## config.mk

```make
export PLATFORM = ihp-sg13g2
export DESIGN_NAME = pipe_skid_reg
export DESIGN_NICKNAME = d
export VERILOG_FILES = /design/src/rtl/pipe_skid_reg.sv
export SDC_FILE = /design/constraint.sdc
export NUM_CORES = 1
export LEC_CHECK = 0
export ABC_AREA = 1
export BUFFER_PORTS_ARGS = -buffer_cell sg13g2_buf_2
export CAP_MARGIN = 10
export CORE_UTILIZATION = 35
export DETAILED_ROUTE_END_ITERATION = 12
export PLACE_DENSITY = 0.56
export SYNTH_ARGS = -nofsm -noshare
export SYNTH_HDL_FRONTEND = slang
export SYNTH_SLANG_ARGS = --single-unit
export TNS_END_PERCENT = 20
```

## constraint.sdc

```tcl
create_clock -name clk -period 3.4 [get_ports clk]
set_input_delay 0 -clock clk [delete_from_list [all_inputs] [get_ports clk]]
set_output_delay 0 -clock clk [all_outputs]
set_load 0.005 [all_outputs]
```

## src/rtl/pipe_skid_reg.sv

```systemverilog
// pipe_skid_reg: pipeline stage register with two-entry skid buffer, flush and saturating event counters
module pipe_skid_reg #(
  parameter int DATA_W = 64,
  parameter logic [DATA_W-1:0] FLUSH_VAL = {DATA_W{1'b0}},
  parameter int CNT_W = 16
) (
  input  logic              clk,
  input  logic              rst,
  input  logic              in_valid,
  output logic              in_ready,
  input  logic [DATA_W-1:0] in_data,
  input  logic              flush,
  output logic              out_valid,
  input  logic              out_ready,
  output logic [DATA_W-1:0] out_data,
  output logic [1:0]        occupancy,
  output logic [CNT_W-1:0]  stall_cnt,
  output logic [CNT_W-1:0]  flush_cnt
);
  logic              main_v_q, main_v_d, skid_v_q, skid_v_d;
  logic [DATA_W-1:0] main_q, main_d, skid_q, skid_d;
  logic [CNT_W-1:0]  stall_cnt_q, stall_cnt_d, flush_cnt_q, flush_cnt_d;
  logic              in_fire, out_fire, to_skid;
  assign in_ready  = !skid_v_q && !rst;
  assign out_valid = main_v_q;
  assign out_data  = main_v_q ? main_q : FLUSH_VAL;
  assign occupancy = 2'(main_v_q) + 2'(skid_v_q);
  assign stall_cnt = stall_cnt_q;
  assign flush_cnt = flush_cnt_q;
  always_comb begin
    in_fire     = in_valid && in_ready;
    out_fire    = main_v_q && out_ready;
    to_skid     = main_v_q && !skid_v_q && in_fire && !out_fire;
    main_v_d    = flush ? 1'b0 : !main_v_q ? in_fire : skid_v_q ? 1'b1 : (in_fire || !out_fire);
    main_d      = flush ? FLUSH_VAL
                : !main_v_q ? (in_fire ? in_data : main_q)
                : skid_v_q ? (out_fire ? skid_q : main_q)
                : (in_fire && out_fire) ? in_data
                : out_fire ? FLUSH_VAL : main_q;
    skid_v_d    = flush ? 1'b0 : skid_v_q ? !out_fire : to_skid;
    skid_d      = flush ? FLUSH_VAL
                : skid_v_q ? (out_fire ? FLUSH_VAL : skid_q)
                : to_skid ? in_data : skid_q;
    stall_cnt_d = (main_v_q && !out_ready && !(&stall_cnt_q)) ? stall_cnt_q + CNT_W'(1) : stall_cnt_q;
    flush_cnt_d = (flush && !(&flush_cnt_q)) ? flush_cnt_q + CNT_W'(1) : flush_cnt_q;
  end
  always_ff @(posedge clk) begin
    if (rst) begin
      main_v_q    <= 1'b0;
      skid_v_q    <= 1'b0;
      main_q      <= FLUSH_VAL;
      skid_q      <= FLUSH_VAL;
      stall_cnt_q <= '0;
      flush_cnt_q <= '0;
    end else begin
      main_v_q    <= main_v_d;
      skid_v_q    <= skid_v_d;
      main_q      <= main_d;
      skid_q      <= skid_d;
      stall_cnt_q <= stall_cnt_d;
      flush_cnt_q <= flush_cnt_d;
    end
  end
endmodule

```

==> results of run 1 <==
[worst max-delay path, stage by stage, from the launching register on]
cell and delay [ns]:
dfrbpq_1 0.21, nand2_2 0.09, nor3_2 0.14, nand4_1 0.17, nor3_2 0.13, nand3_1 0.18
nor3_2 0.13, nand3_1 0.18, buf_1 0.18, buf_1 0.16, nand2_1 0.07, nand2_1 0.05
a21oi_1 0.06
[state kept, by name, indices dropped and copies added (netlist names)]
signal     cells
flush_cnt     16
main_q        64
out_valid      1
skid_q        64
skid_v_q       1
stall_cnt     16
[metal layers]
layer	share of wire (%)	global-route usage (%)	vias to the layer above
Metal2	53	18.6	3333
Metal4	2.0	0.204	0
Metal5	0	0	-
Metal1	-	-	4133
Metal3	45	12.2	104
[report_power, final]
| group | switching [mW] | internal (mW) |
|---|---|---|
| clock | 0.627 | 1.40 |
| combinational | 0.135 | 0.103 |
| sequential | 0.0138 | 2.63 |
| total | 0.776 | 4.13 |
[stage by stage]
step,power (mW),hold slack (ns)
after global placement,2.85,0.210
after global routing,5.06,0.170
final,4.91,0.209
after CTS,4.94,0.170
after floorplan,2.77,0.129
after detailed placement,2.85,0.215
[cells in the final DEF, fill, tap and decap left out, drive strengths merged]
cell	instances
dfrbpq	162
nor2b	5
nor2	150
nand3	24
buf	325
nand4	2
xor2	1
dlygate4sd3	68
nor3	74
a21oi	98
xnor2	9
o21ai	66
nand2b	1
tiehi	162
and2	5
a221oi	64
inv	99
nand2	117
a21o	1
[final cells by class]
type | instances | area (sq um)
Clock inverter | 2 | 10.9
Inverter | 97 | 533
Sequential cell | 162 | 7940
Clock buffer | 49 | 1500
Tie cell | 162 | 1180
Fill cell | 2433 | 20800
Timing Repair Buffer | 344 | 3420
Multi-Input combinational cell | 617 | 5630
[final timing paths]
kind	from	end	depth (start not counted)
max	stall_cnt[1]$_SDFFE_PP0P_	stall_cnt[6]$_SDFFE_PP0P_	12
min	in_data[48]	skid_q[48]$_SDFFE_PP0P_	4
max reg2reg	stall_cnt[1]$_SDFFE_PP0P_	stall_cnt[6]$_SDFFE_PP0P_	12
min reg2reg	stall_cnt[6]$_SDFFE_PP0P_	stall_cnt[6]$_SDFFE_PP0P_	2
[kinds of logic after synthesis]
group	Yosys count	synth area share, %
buffers and inverters	176	7.98
and+or+nand+nor	378	20.5
xor gates and xnor gates	10	0.984
DFF	162	53.8
AOI/OAI and AO/OA	229	16.7
other	1	0.0492
==> metrics.txt, run 1 <==
status=finished, violations left; failing checks=fanout limit; # Max-Cap Violations=0; FMAX=529 MHz; Metal3 WL=14800 microns; R2R setup slack=1.51 ns; Die Ht=240 microns; max-fanout violation count=1; Tap Count=0; top cells by count, synth=162 x dfrbpq_1, 150 x nor2_1, 110 x nand2_1; Clock Sinks=162; # resized after CTS=0; clk slew on worst S/H paths=0.03 ns; post-CTS setup buffers=0; final net count=1502; Data required, critical path=3.64 ns; Initial Utilization=35.9%; Finished Core Util=49.2%; RSZ-0062 raised after global routing=false; initial DRC count=360; top_reg_cell synth=dfrbpq_1; post-synthesis sequential area ratio=53.8%; setup TNS=0 ns; mapped cell area=0.0148 sq mm; Hold WC Path Type=input port to flip-flop; initial antenna violation count=0; Cell Rows=53; vias per cell=5.28; Final Max Tran Viols=0; warnings from Yosys=1; fin area=0.0202 sq mm; Arrival @ worst endpoint=2.13 ns; minimum clock period=1.89 ns; placed cell count=1314; largest net degree at the start of global routing=17; part of the cycle the worst path needs=55.6%; Setup Crit Path Kind=flip-flop to flip-flop; DRC violations left=0; Synth Instances=956; dpl hpwl=25500 microns; Mapped Avg Cell Area=15.4 sq um; n_diodes=0; cell area after placement=0.0176 sq mm; CTS buffer count=49; CTS max path bufs=3; Port Buf Inserts=168; wire length on Metal2=17700 microns; full die area=0.0578 sq mm; Die X=240 microns; peak supply drop=3980 uV; vias=7570; CTS tree=done; DR WL Metal4=663 microns; Post-CTS Hold Fix Bufs=68; Detailed Routing Iterations Pass 1=4; leakage=1410 nW; Final GP Congestion=0.517; Core Footprint=0.0411 sq mm; GRT Total Usage=7.58%; clock skew=0.0110 ns; io pins=169; final setup fails=0; fin worst setup slack=1.51 ns; ranking of synthesized cells by area=dfrbpq_1 54%, nor2_1 7.4%, a221oi_1 6.3%; P&R area growth vs syn=37.0%; Placement Setup Slack=1.50 ns; Synth top area share=53.8%; slew margin rel.=83.9%; drt wl/cell=23.1 microns; Congestion Overflow GR=0; Power per Cell Area=243 mW/mm^2; Post-Route WL=33200 microns; Yosys cell types=24; Clock Latency Late Sink=0.38 ns; H-tree levels=5; CP Capture Type=flip-flop; Non-Filler Instances=1433; vias in the first global route=7917; CP Launch Type=flip-flop; actual slew at the worst max-slew pin=0.404 ns; Seq cells post-synth=162; largest area contributor in the netlist=dfrbpq_1; Antenna Violating Nets Remaining=0; Max Fanout on Critical Path=8; Fin. Hold Viols=0; share of cells above drive strength 1=16.6%; CTS Root Cell=buf_8; most numerous cell in the Yosys netlist=dfrbpq_1; first-pass GRT wire length=51500 microns
(Power assumes the default switching activity.)
==> run 2: changes to the inputs <==
--- a/config.mk
+++ b/config.mk
@@ -5,7 +5,7 @@
 export SDC_FILE = /design/constraint.sdc
 export NUM_CORES = 1
 export LEC_CHECK = 0
-export ABC_AREA = 1
+export ABC_AREA = 0
 export BUFFER_PORTS_ARGS = -buffer_cell sg13g2_buf_2
 export CAP_MARGIN = 10
 export CORE_UTILIZATION = 35
==> constraint.sdc (replaced) <==
create_clock -name clk -period 1.8 [get_ports clk]
set_input_delay 0 -clock clk [delete_from_list [all_inputs] [get_ports clk]]
set_output_delay 0 -clock clk [all_outputs]
set_load 0.005 [all_outputs]
==> run 2 against run 1 <==
- the run still ends with fanout limit unresolved
- sequential share of layout area down 0.24 points
- critical path depth down 5
- final cell count down 0.63%
- first-iteration DRC count up 14%
- sequential cell count unchanged
- area after synthesis up 1.8%
- non-clock buffer count up 14
- global-route usage up 0.22 points
- critical endpoint is now out_data[43]
- largest cell class unchanged
==> metrics.txt, run 2 <==
status=finished, violations left; failing checks=fanout limit; Synth top area share=52.9% (-0.92 points); Power Total=9.35 mW (+91%); minimum clock period=1.59 ns; CTS max path bufs=3 (unchanged); Tap Count=0 (unchanged); Port Buf Inserts=168 (unchanged); Compound-Gate Fraction of Synth Area=20.7% (+4.1 points); Max Fanout on Critical Path=8 (unchanged); Arrival @ worst endpoint=1.59 ns (-0.54 ns); Setup Crit Path Kind=flip-flop to output pin; FMAX=631 MHz; max-fanout violation count=1 (unchanged); first-pass GRT wire length=53500 microns (+3.9%); Worst path top cell family by delay=buffers and inverters; leakage=1470 nW (+4.1%); Die X=242 microns (+0.75%); Synth Instances=947 (-0.94%); initial antenna violation count=0 (unchanged); post-synthesis sequential area ratio=52.9% (-0.92 points); Placement Setup Slack=0.306 ns (-1.19 ns); Fin. Hold Viols=0 (unchanged); crit-path max cell delay=0.21 ns (about the same); initial DRC count=412 (+14%); Buf+Inv Stages, Crit Path=6 (+4); Antenna Violating Nets Remaining=0 (unchanged); RSZ-0062 raised after global routing=false; Data required, critical path=1.80 ns (-1.84 ns); Congestion Overflow GR=0 (unchanged); final net count=1493 (-0.60%); Die Ht=242 microns (+0.75%); DR WL Metal4=373 microns (-44%); largest family of logic cells by synthesized area=compound AO/OA/AOI/OAI gates; part of the cycle the worst path needs=88.1%; CP Capture Type=output pin; vias=7801 (+3.1%); final setup fails=0 (unchanged); Clock Latency Late Sink=0.37 ns (about the same); Power per Cell Area=460 mW/mm^2 (+89%); DRC violations left=0 (unchanged); drt wl/cell=24.1 microns (+4.3%); io pins=169 (unchanged); Clock Sinks=162 (unchanged); Simple-Gate Fraction of Synth Area=14.0% (-6.6 points); largest net degree at the start of global routing=17 (unchanged); share of cells above drive strength 1=16.0% (-0.60 points); Cell Rows=54 (+1.9%); vias in the first global route=8393 (+6.0%); Hold WC Path Type=input port to flip-flop; Initial Utilization=35.6% (-0.30 points); Final GP Congestion=0.526 (+1.8%); n_diodes=0 (unchanged); H-tree levels=5 (unchanged); clk slew on worst S/H paths=0.03 ns (about the same); # fillers=2524 (+3.7%); Mapped Avg Cell Area=15.9 sq um (+2.7%); post-CTS setup buffers=0 (unchanged); top cells by count, synth=162 x dfrbpq_1, 141 x inv_1, 141 x o21ai_1; largest area contributor in the netlist=dfrbpq_1; Finished Core Util=48.3% (-0.96 points); slew margin rel.=87.9% (+4.0 points); CTS tree=done; setup TNS=0 ns (unchanged); mapped cell area=0.0150 sq mm (+1.8%); CP max stage cell=dfrbpq_1; wire length on Metal2=18100 microns (+2.3%); GRT Total Usage=7.80% (+0.22 points); Core Footprint=0.0421 sq mm (+2.6%); fin worst setup slack=0.215 ns (-1.30 ns); commonest cells after routing, fill and taps aside=171 x buf_2, 162 x dfrbpq_1, 162 x tiehi; CTS Root Cell=buf_8; cell mode on critical path=buf_1; full die area=0.0586 sq mm (+1.5%); actual slew at the worst max-slew pin=0.304 ns (-0.0995 ns); vias per cell=5.48 (+3.7%); final hold slack=0.175 ns (-0.0338 ns); biggest regs=main_q x64, skid_q x64; crit path cell chain=inv_1 -> buf_1 -> buf_1 -> buf_1 -> buf_1 -> nor2_1 -> buf_2; warnings from Yosys=1 (unchanged); CTS buffer count=49 (unchanged); # Max-Cap Violations=0 (unchanged); mux cell area share after synthesis=0.967% (+0.97 points); Yosys cell types=33 (+38%); Detailed Routing Iterations Pass 1=5 (+1); top_reg_cell synth=dfrbpq_1; CP Launch Type=flip-flop; post-synthesis xor/xnor area fraction=0.0967% (-0.89 points); commonest non-fill, non-tap cell in the layout=buf_2; R2R setup slack=0.33 ns (-1.18 ns); Seq cells post-synth=162 (unchanged); clock skew=0.00349 ns (-0.00746 ns); Metal3 WL=15900 microns (+7.5%); Post-Route WL=34400 microns (+3.7%); P&R area growth vs syn=35.4%; Final Max Tran Viols=0 (unchanged); peak supply drop=14000 uV (+250%); ranking of synthesized cells by area=dfrbpq_1 53%, o21ai_1 8.5%, a221oi_1 6.2%; most numerous cell in the Yosys netlist=dfrbpq_1; dpl hpwl=26700 microns (+4.6%)
run 2: cell types whose count changed in the layout (fill, tap and decap cells not counted), sizes merged, moves of 8 or more:
| cell | previous run | this run |
|---|---|---|
| nor2 | 150 | 87 |
| nand2 | 117 | 74 |
| buf | 325 | 339 |
| xnor2 | 9 | 0 |
| and4 | 0 | 8 |
| a21oi | 98 | 22 |
| nand3 | 24 | 16 |
| nor3 | 74 | 21 |
| a22oi | 0 | 64 |
| o21ai | 66 | 141 |
| inv | 99 | 144 |
| mux2 | 0 | 8 |
run 2: repair_timing:
| item | 4_1_cts | 5_1_grt |
|---|---|---|
| setup endpoints to repair | 0 | 0 |
| hold buffers | 68 | 0 |
| hold endpoints to repair | 137 | 0 |
| gates resized for setup | 0 | 0 |
run 2: logic make-up (layout without fill, tap and decap cells):
kind of cell | after synthesis | in the layout
AO/OA/AOI/OAI | 292 | 292
buffers and inverters | 235 | 551
flip-flops | 162 | 162
multiplexers | 8 | 8
AND/OR/NAND/NOR | 248 | 248
XOR/XNOR | 1 | 1
other | 1 | 162
run 2: final timing paths:
path | startpoint | endpoint | cells after the start
worst min-delay path | in_data[47] | skid_q[47]$_SDFFE_PP0P_ | 4
worst max-delay path | out_valid$_SDFF_PP0_ | out_data[43] | 7
worst min register to register | flush_cnt[14]$_SDFFE_PP0P_ | flush_cnt[14]$_SDFFE_PP0P_ | 2
worst max register to register | out_valid$_SDFF_PP0_ | skid_q[4]$_SDFFE_PP0P_ | 7
run 2: through the flow:
step           instances  instance area [sq um]
6_report            1424                  20300
5_1_grt             1424                  20300
4_1_cts             1424                  20300
3_5_place_dp        1305                  17700
3_3_place_gp        1305                  17700
2_1_floorplan       1108                  16200
run 2: power breakdown:
group          switching (mW)  internal, mW
sequential             0.0164          4.97
clock                    1.21          2.64
combinational           0.302         0.221
total                    1.52          7.83
run 2: cell type report:
type                    count  area (sq um)  share of cell area [%]
flip-flops and latches    162          7940                    39.0
multi-input cells         549          5370                    26.4
repair buffers            358          3560                    17.5
clock buffers              49          1500                    7.40
tie cells                 162          1180                    5.78
inverters                 142           778                    3.83
clock inverters             2          10.9                  0.0535
run 2: worst reg2reg max path, stage by stage, from the launching register on:
cell	delay [ns]
dfrbpq_1	0.22
buf_1	0.17
nand2b_1	0.11
nor4_1	0.20
buf_1	0.26
buf_1	0.24
nand2_1	0.09
o21ai_1	0.05
run 2: per-layer routing:
| layer | GRT usage (%) | share of wire, % | vias up |
|---|---|---|---|
| Metal1 | - | - | 4179 |
| Metal2 | 18.7 | 53 | 3523 |
| Metal3 | 13.0 | 46 | 99 |
| Metal4 | 0.0373 | 1.1 | 0 |
| Metal5 | 0 | 0 | - |
==> run 3: changes to the inputs <==
--- a/config.mk
+++ b/config.mk
@@ -9,6 +9,7 @@
 export BUFFER_PORTS_ARGS = -buffer_cell sg13g2_buf_2
 export CAP_MARGIN = 10
 export CORE_UTILIZATION = 35
+export CTS_BUF_LIST = sg13g2_buf_16
 export DETAILED_ROUTE_END_ITERATION = 12
 export PLACE_DENSITY = 0.56
 export SYNTH_ARGS = -nofsm -noshare
==> run 3 against run 2 <==
- count of clock-buffer cells in the layout is the same
- the flow still finishes with violations (fanout limit)
- maximum frequency grew 4.5%
- via count is the same
- total power grew 16%
- critical path depth is the same
- largest power group is now the clock network
- setup slack gained 0.068 ns
==> metrics.txt, run 3 (synthesis gave the netlist of run 2 again) <==
worst r2r dst=skid_q[60]$_SDFFE_PP0P_; vias in the first global route=8393 (unchanged); Cell Rows=54 (unchanged); dpl hpwl=26700 microns (unchanged); hold path cells=4 (unchanged); first-pass GRT wire length=53700 microns (+0.38%); vias per cell=5.48 (unchanged); worst reg2reg startpoint=out_valid$_SDFF_PP0_; CTS tree=done; Clock Latency Late Sink=0.29 ns (-0.08 ns); Post-Route WL=34700 microns (+0.97%); Non-Filler Instances=1424 (unchanged); placed cell count=1305 (unchanged); CTS Root Cell=buf_16; status=finished, violations left; drt wl/cell=24.4 microns (+0.97%); Arrival @ worst endpoint=1.52 ns (-0.07 ns); share of cells above drive strength 1=16.0% (unchanged); Data required, critical path=1.80 ns (about the same); Max Fanout on Critical Path=8 (unchanged); Initial Utilization=35.6% (unchanged); slew margin rel.=87.8% (about the same); Combinational Power Share=4.8% (-0.8 points); Congestion Overflow GR=0 (unchanged); cell mode on critical path=buf_1; clk slew on worst S/H paths=0.02 ns (about the same); Port Buf Inserts=168 (unchanged); # Max-Cap Violations=0 (unchanged); max-fanout violation count=1 (unchanged); Final Max Tran Viols=0 (unchanged); io pins=169 (unchanged); crit-path max cell delay=0.21 ns (about the same); GRT Total Usage=7.84% (+0.035 points); Worst path top cell family by delay=buffers and inverters; commonest non-fill, non-tap cell in the layout=buf_2; CP max stage cell=dfrbpq_1; P&R area growth vs syn=40.2%; Tap Count=0 (unchanged); fin worst setup slack=0.283 ns (+0.0682 ns); initial DRC count=412 (unchanged); n_diodes=0 (unchanged); H-tree levels=5 (unchanged); CP Capture Type=output pin; DRC violations left=0 (unchanged); Detailed Routing Iterations Pass 1=4 (-1); Buf+Inv Stages, Crit Path=6 (unchanged); leakage=1450 nW (-1.6%); peak supply drop=9610 uV (-31%); Antenna Violating Nets Remaining=0 (unchanged); Pint=9.14 mW (+17%); switching part of the total=16.1% (-0.19 points); Setup Crit Path Kind=flip-flop to output pin; part of the cycle the worst path needs=84.3% (-3.8 points); Register-to-Register Path Depth=7 (unchanged); FMAX=659 MHz (+4.5%); vias=7801 (unchanged); full die area=0.0586 sq mm (unchanged); hold path endpoint=skid_q[13]$_SDFFE_PP0P_; minimum clock period=1.52 ns (-0.0682 ns); final hold slack=0.258 ns (+0.0823 ns); initial antenna violation count=0 (unchanged); CP Launch Type=flip-flop; actual slew at the worst max-slew pin=0.305 ns (+0.000992 ns); final net count=1493 (unchanged); RSZ-0062 raised after global routing=false; largest net degree at the start of global routing=17 (unchanged); # fillers=2472 (-2.1%); CTS buffer count=49 (unchanged); Clock Sinks=162 (unchanged); Die X=242 microns (unchanged); clock skew=0.00884 ns (+0.00535 ns); Power per Cell Area=517 mW/mm^2 (+13%); commonest cells after routing, fill and taps aside=171 x buf_2, 162 x dfrbpq_1, 162 x tiehi; Sw Pwr=1.75 mW (+15%); Final GP Congestion=0.526 (unchanged); R2R setup slack=0.32 ns (about the same); CP Depth=7 (unchanged); biggest regs=main_q x64, skid_q x64; CTS max path bufs=3 (unchanged); Flop pwr share=45.8% (-7.5 points); Die Ht=242 microns (unchanged); Hold WC Path Type=input port to flip-flop; Fin. Hold Viols=0 (unchanged); crit path cell chain=inv_1 -> buf_1 -> buf_1 -> buf_1 -> buf_1 -> nor2_1 -> buf_2; setup TNS=0 ns (unchanged); Core Footprint=0.0421 sq mm (unchanged); Hold Path Origin=in_data[13]; failing checks=fanout limit; clock power share=49.4% (+8.3 points); final setup fails=0 (unchanged); Placement Setup Slack=0.306 ns (unchanged)
run 3: metrics by stage:
stage / instance area [sq um] / utilization (%) / total power, mW
2_1_floorplan: 16200 / - / 5.28
3_3_place_gp: 17700 / 42.0 / 5.45
3_5_place_dp: 17700 / 42.0 / 5.45
4_1_cts: 21000 / 49.9 / 10.9
5_1_grt: 21100 / 50.0 / 11.2
6_report: 21100 / 50.0 / 10.9
run 3: tightest hold or removal path, cell delays in order:
cell	delay (ns)
dlygate4sd3_1	0.36
buf_2	0.08
nand2_1	0.03
o21ai_1	0.04
run 3: cell type report:
cell class	instances	area, sq um	area share, %
Timing Repair Buffer	358	3560	16.9
Sequential cell	162	7940	37.7
Clock buffer	49	2220	10.6
Tie cell	162	1180	5.58
Inverter	142	778	3.70
Clock inverter	2	10.9	0.0517
Multi-Input combinational cell	549	5370	25.5
run 3: how the worst max path moves through the flow:
stage                                          from                    endpoint  slack (ns)
after floorplan           stall_cnt[0]$_SDFFE_PP0P_  stall_cnt[12]$_SDFFE_PP0P_        0.73
after global placement         out_valid$_SDFF_PP0_      skid_q[2]$_SDFFE_PP0P_        0.33
after detailed placement       out_valid$_SDFF_PP0_      skid_q[2]$_SDFFE_PP0P_        0.31
after CTS                      out_valid$_SDFF_PP0_                out_data[43]        0.27
after global routing           out_valid$_SDFF_PP0_                out_data[43]        0.11
final                          out_valid$_SDFF_PP0_                out_data[43]        0.28
run 3: timing repair:
item,CTS,global route
gates resized for setup,0,0
hold buffers,67,1
setup buffers,0,0
endpoints found under the hold margin,134,1
run 3: layer usage:
| layer | vias up | track usage (%) | wire length (microns) |
|---|---|---|---|
| Metal1 | 4185 | - | - |
| Metal2 | 3532 | 18.8 | 18300 |
| Metal3 | 82 | 13.0 | 16100 |
| Metal4 | 2 | 0 | 312 |
| Metal5 | - | 0 | 3 |
run 3: power groups by stage:
stage,registers [mW],logic (mW),clock network [mW]
2_1_floorplan,5.02,0.266,0
3_3_place_gp,5.02,0.428,0
3_5_place_dp,5.02,0.429,0
4_1_cts,4.99,0.520,5.44
5_1_grt,4.99,0.586,5.61
6_report,4.99,0.524,5.38
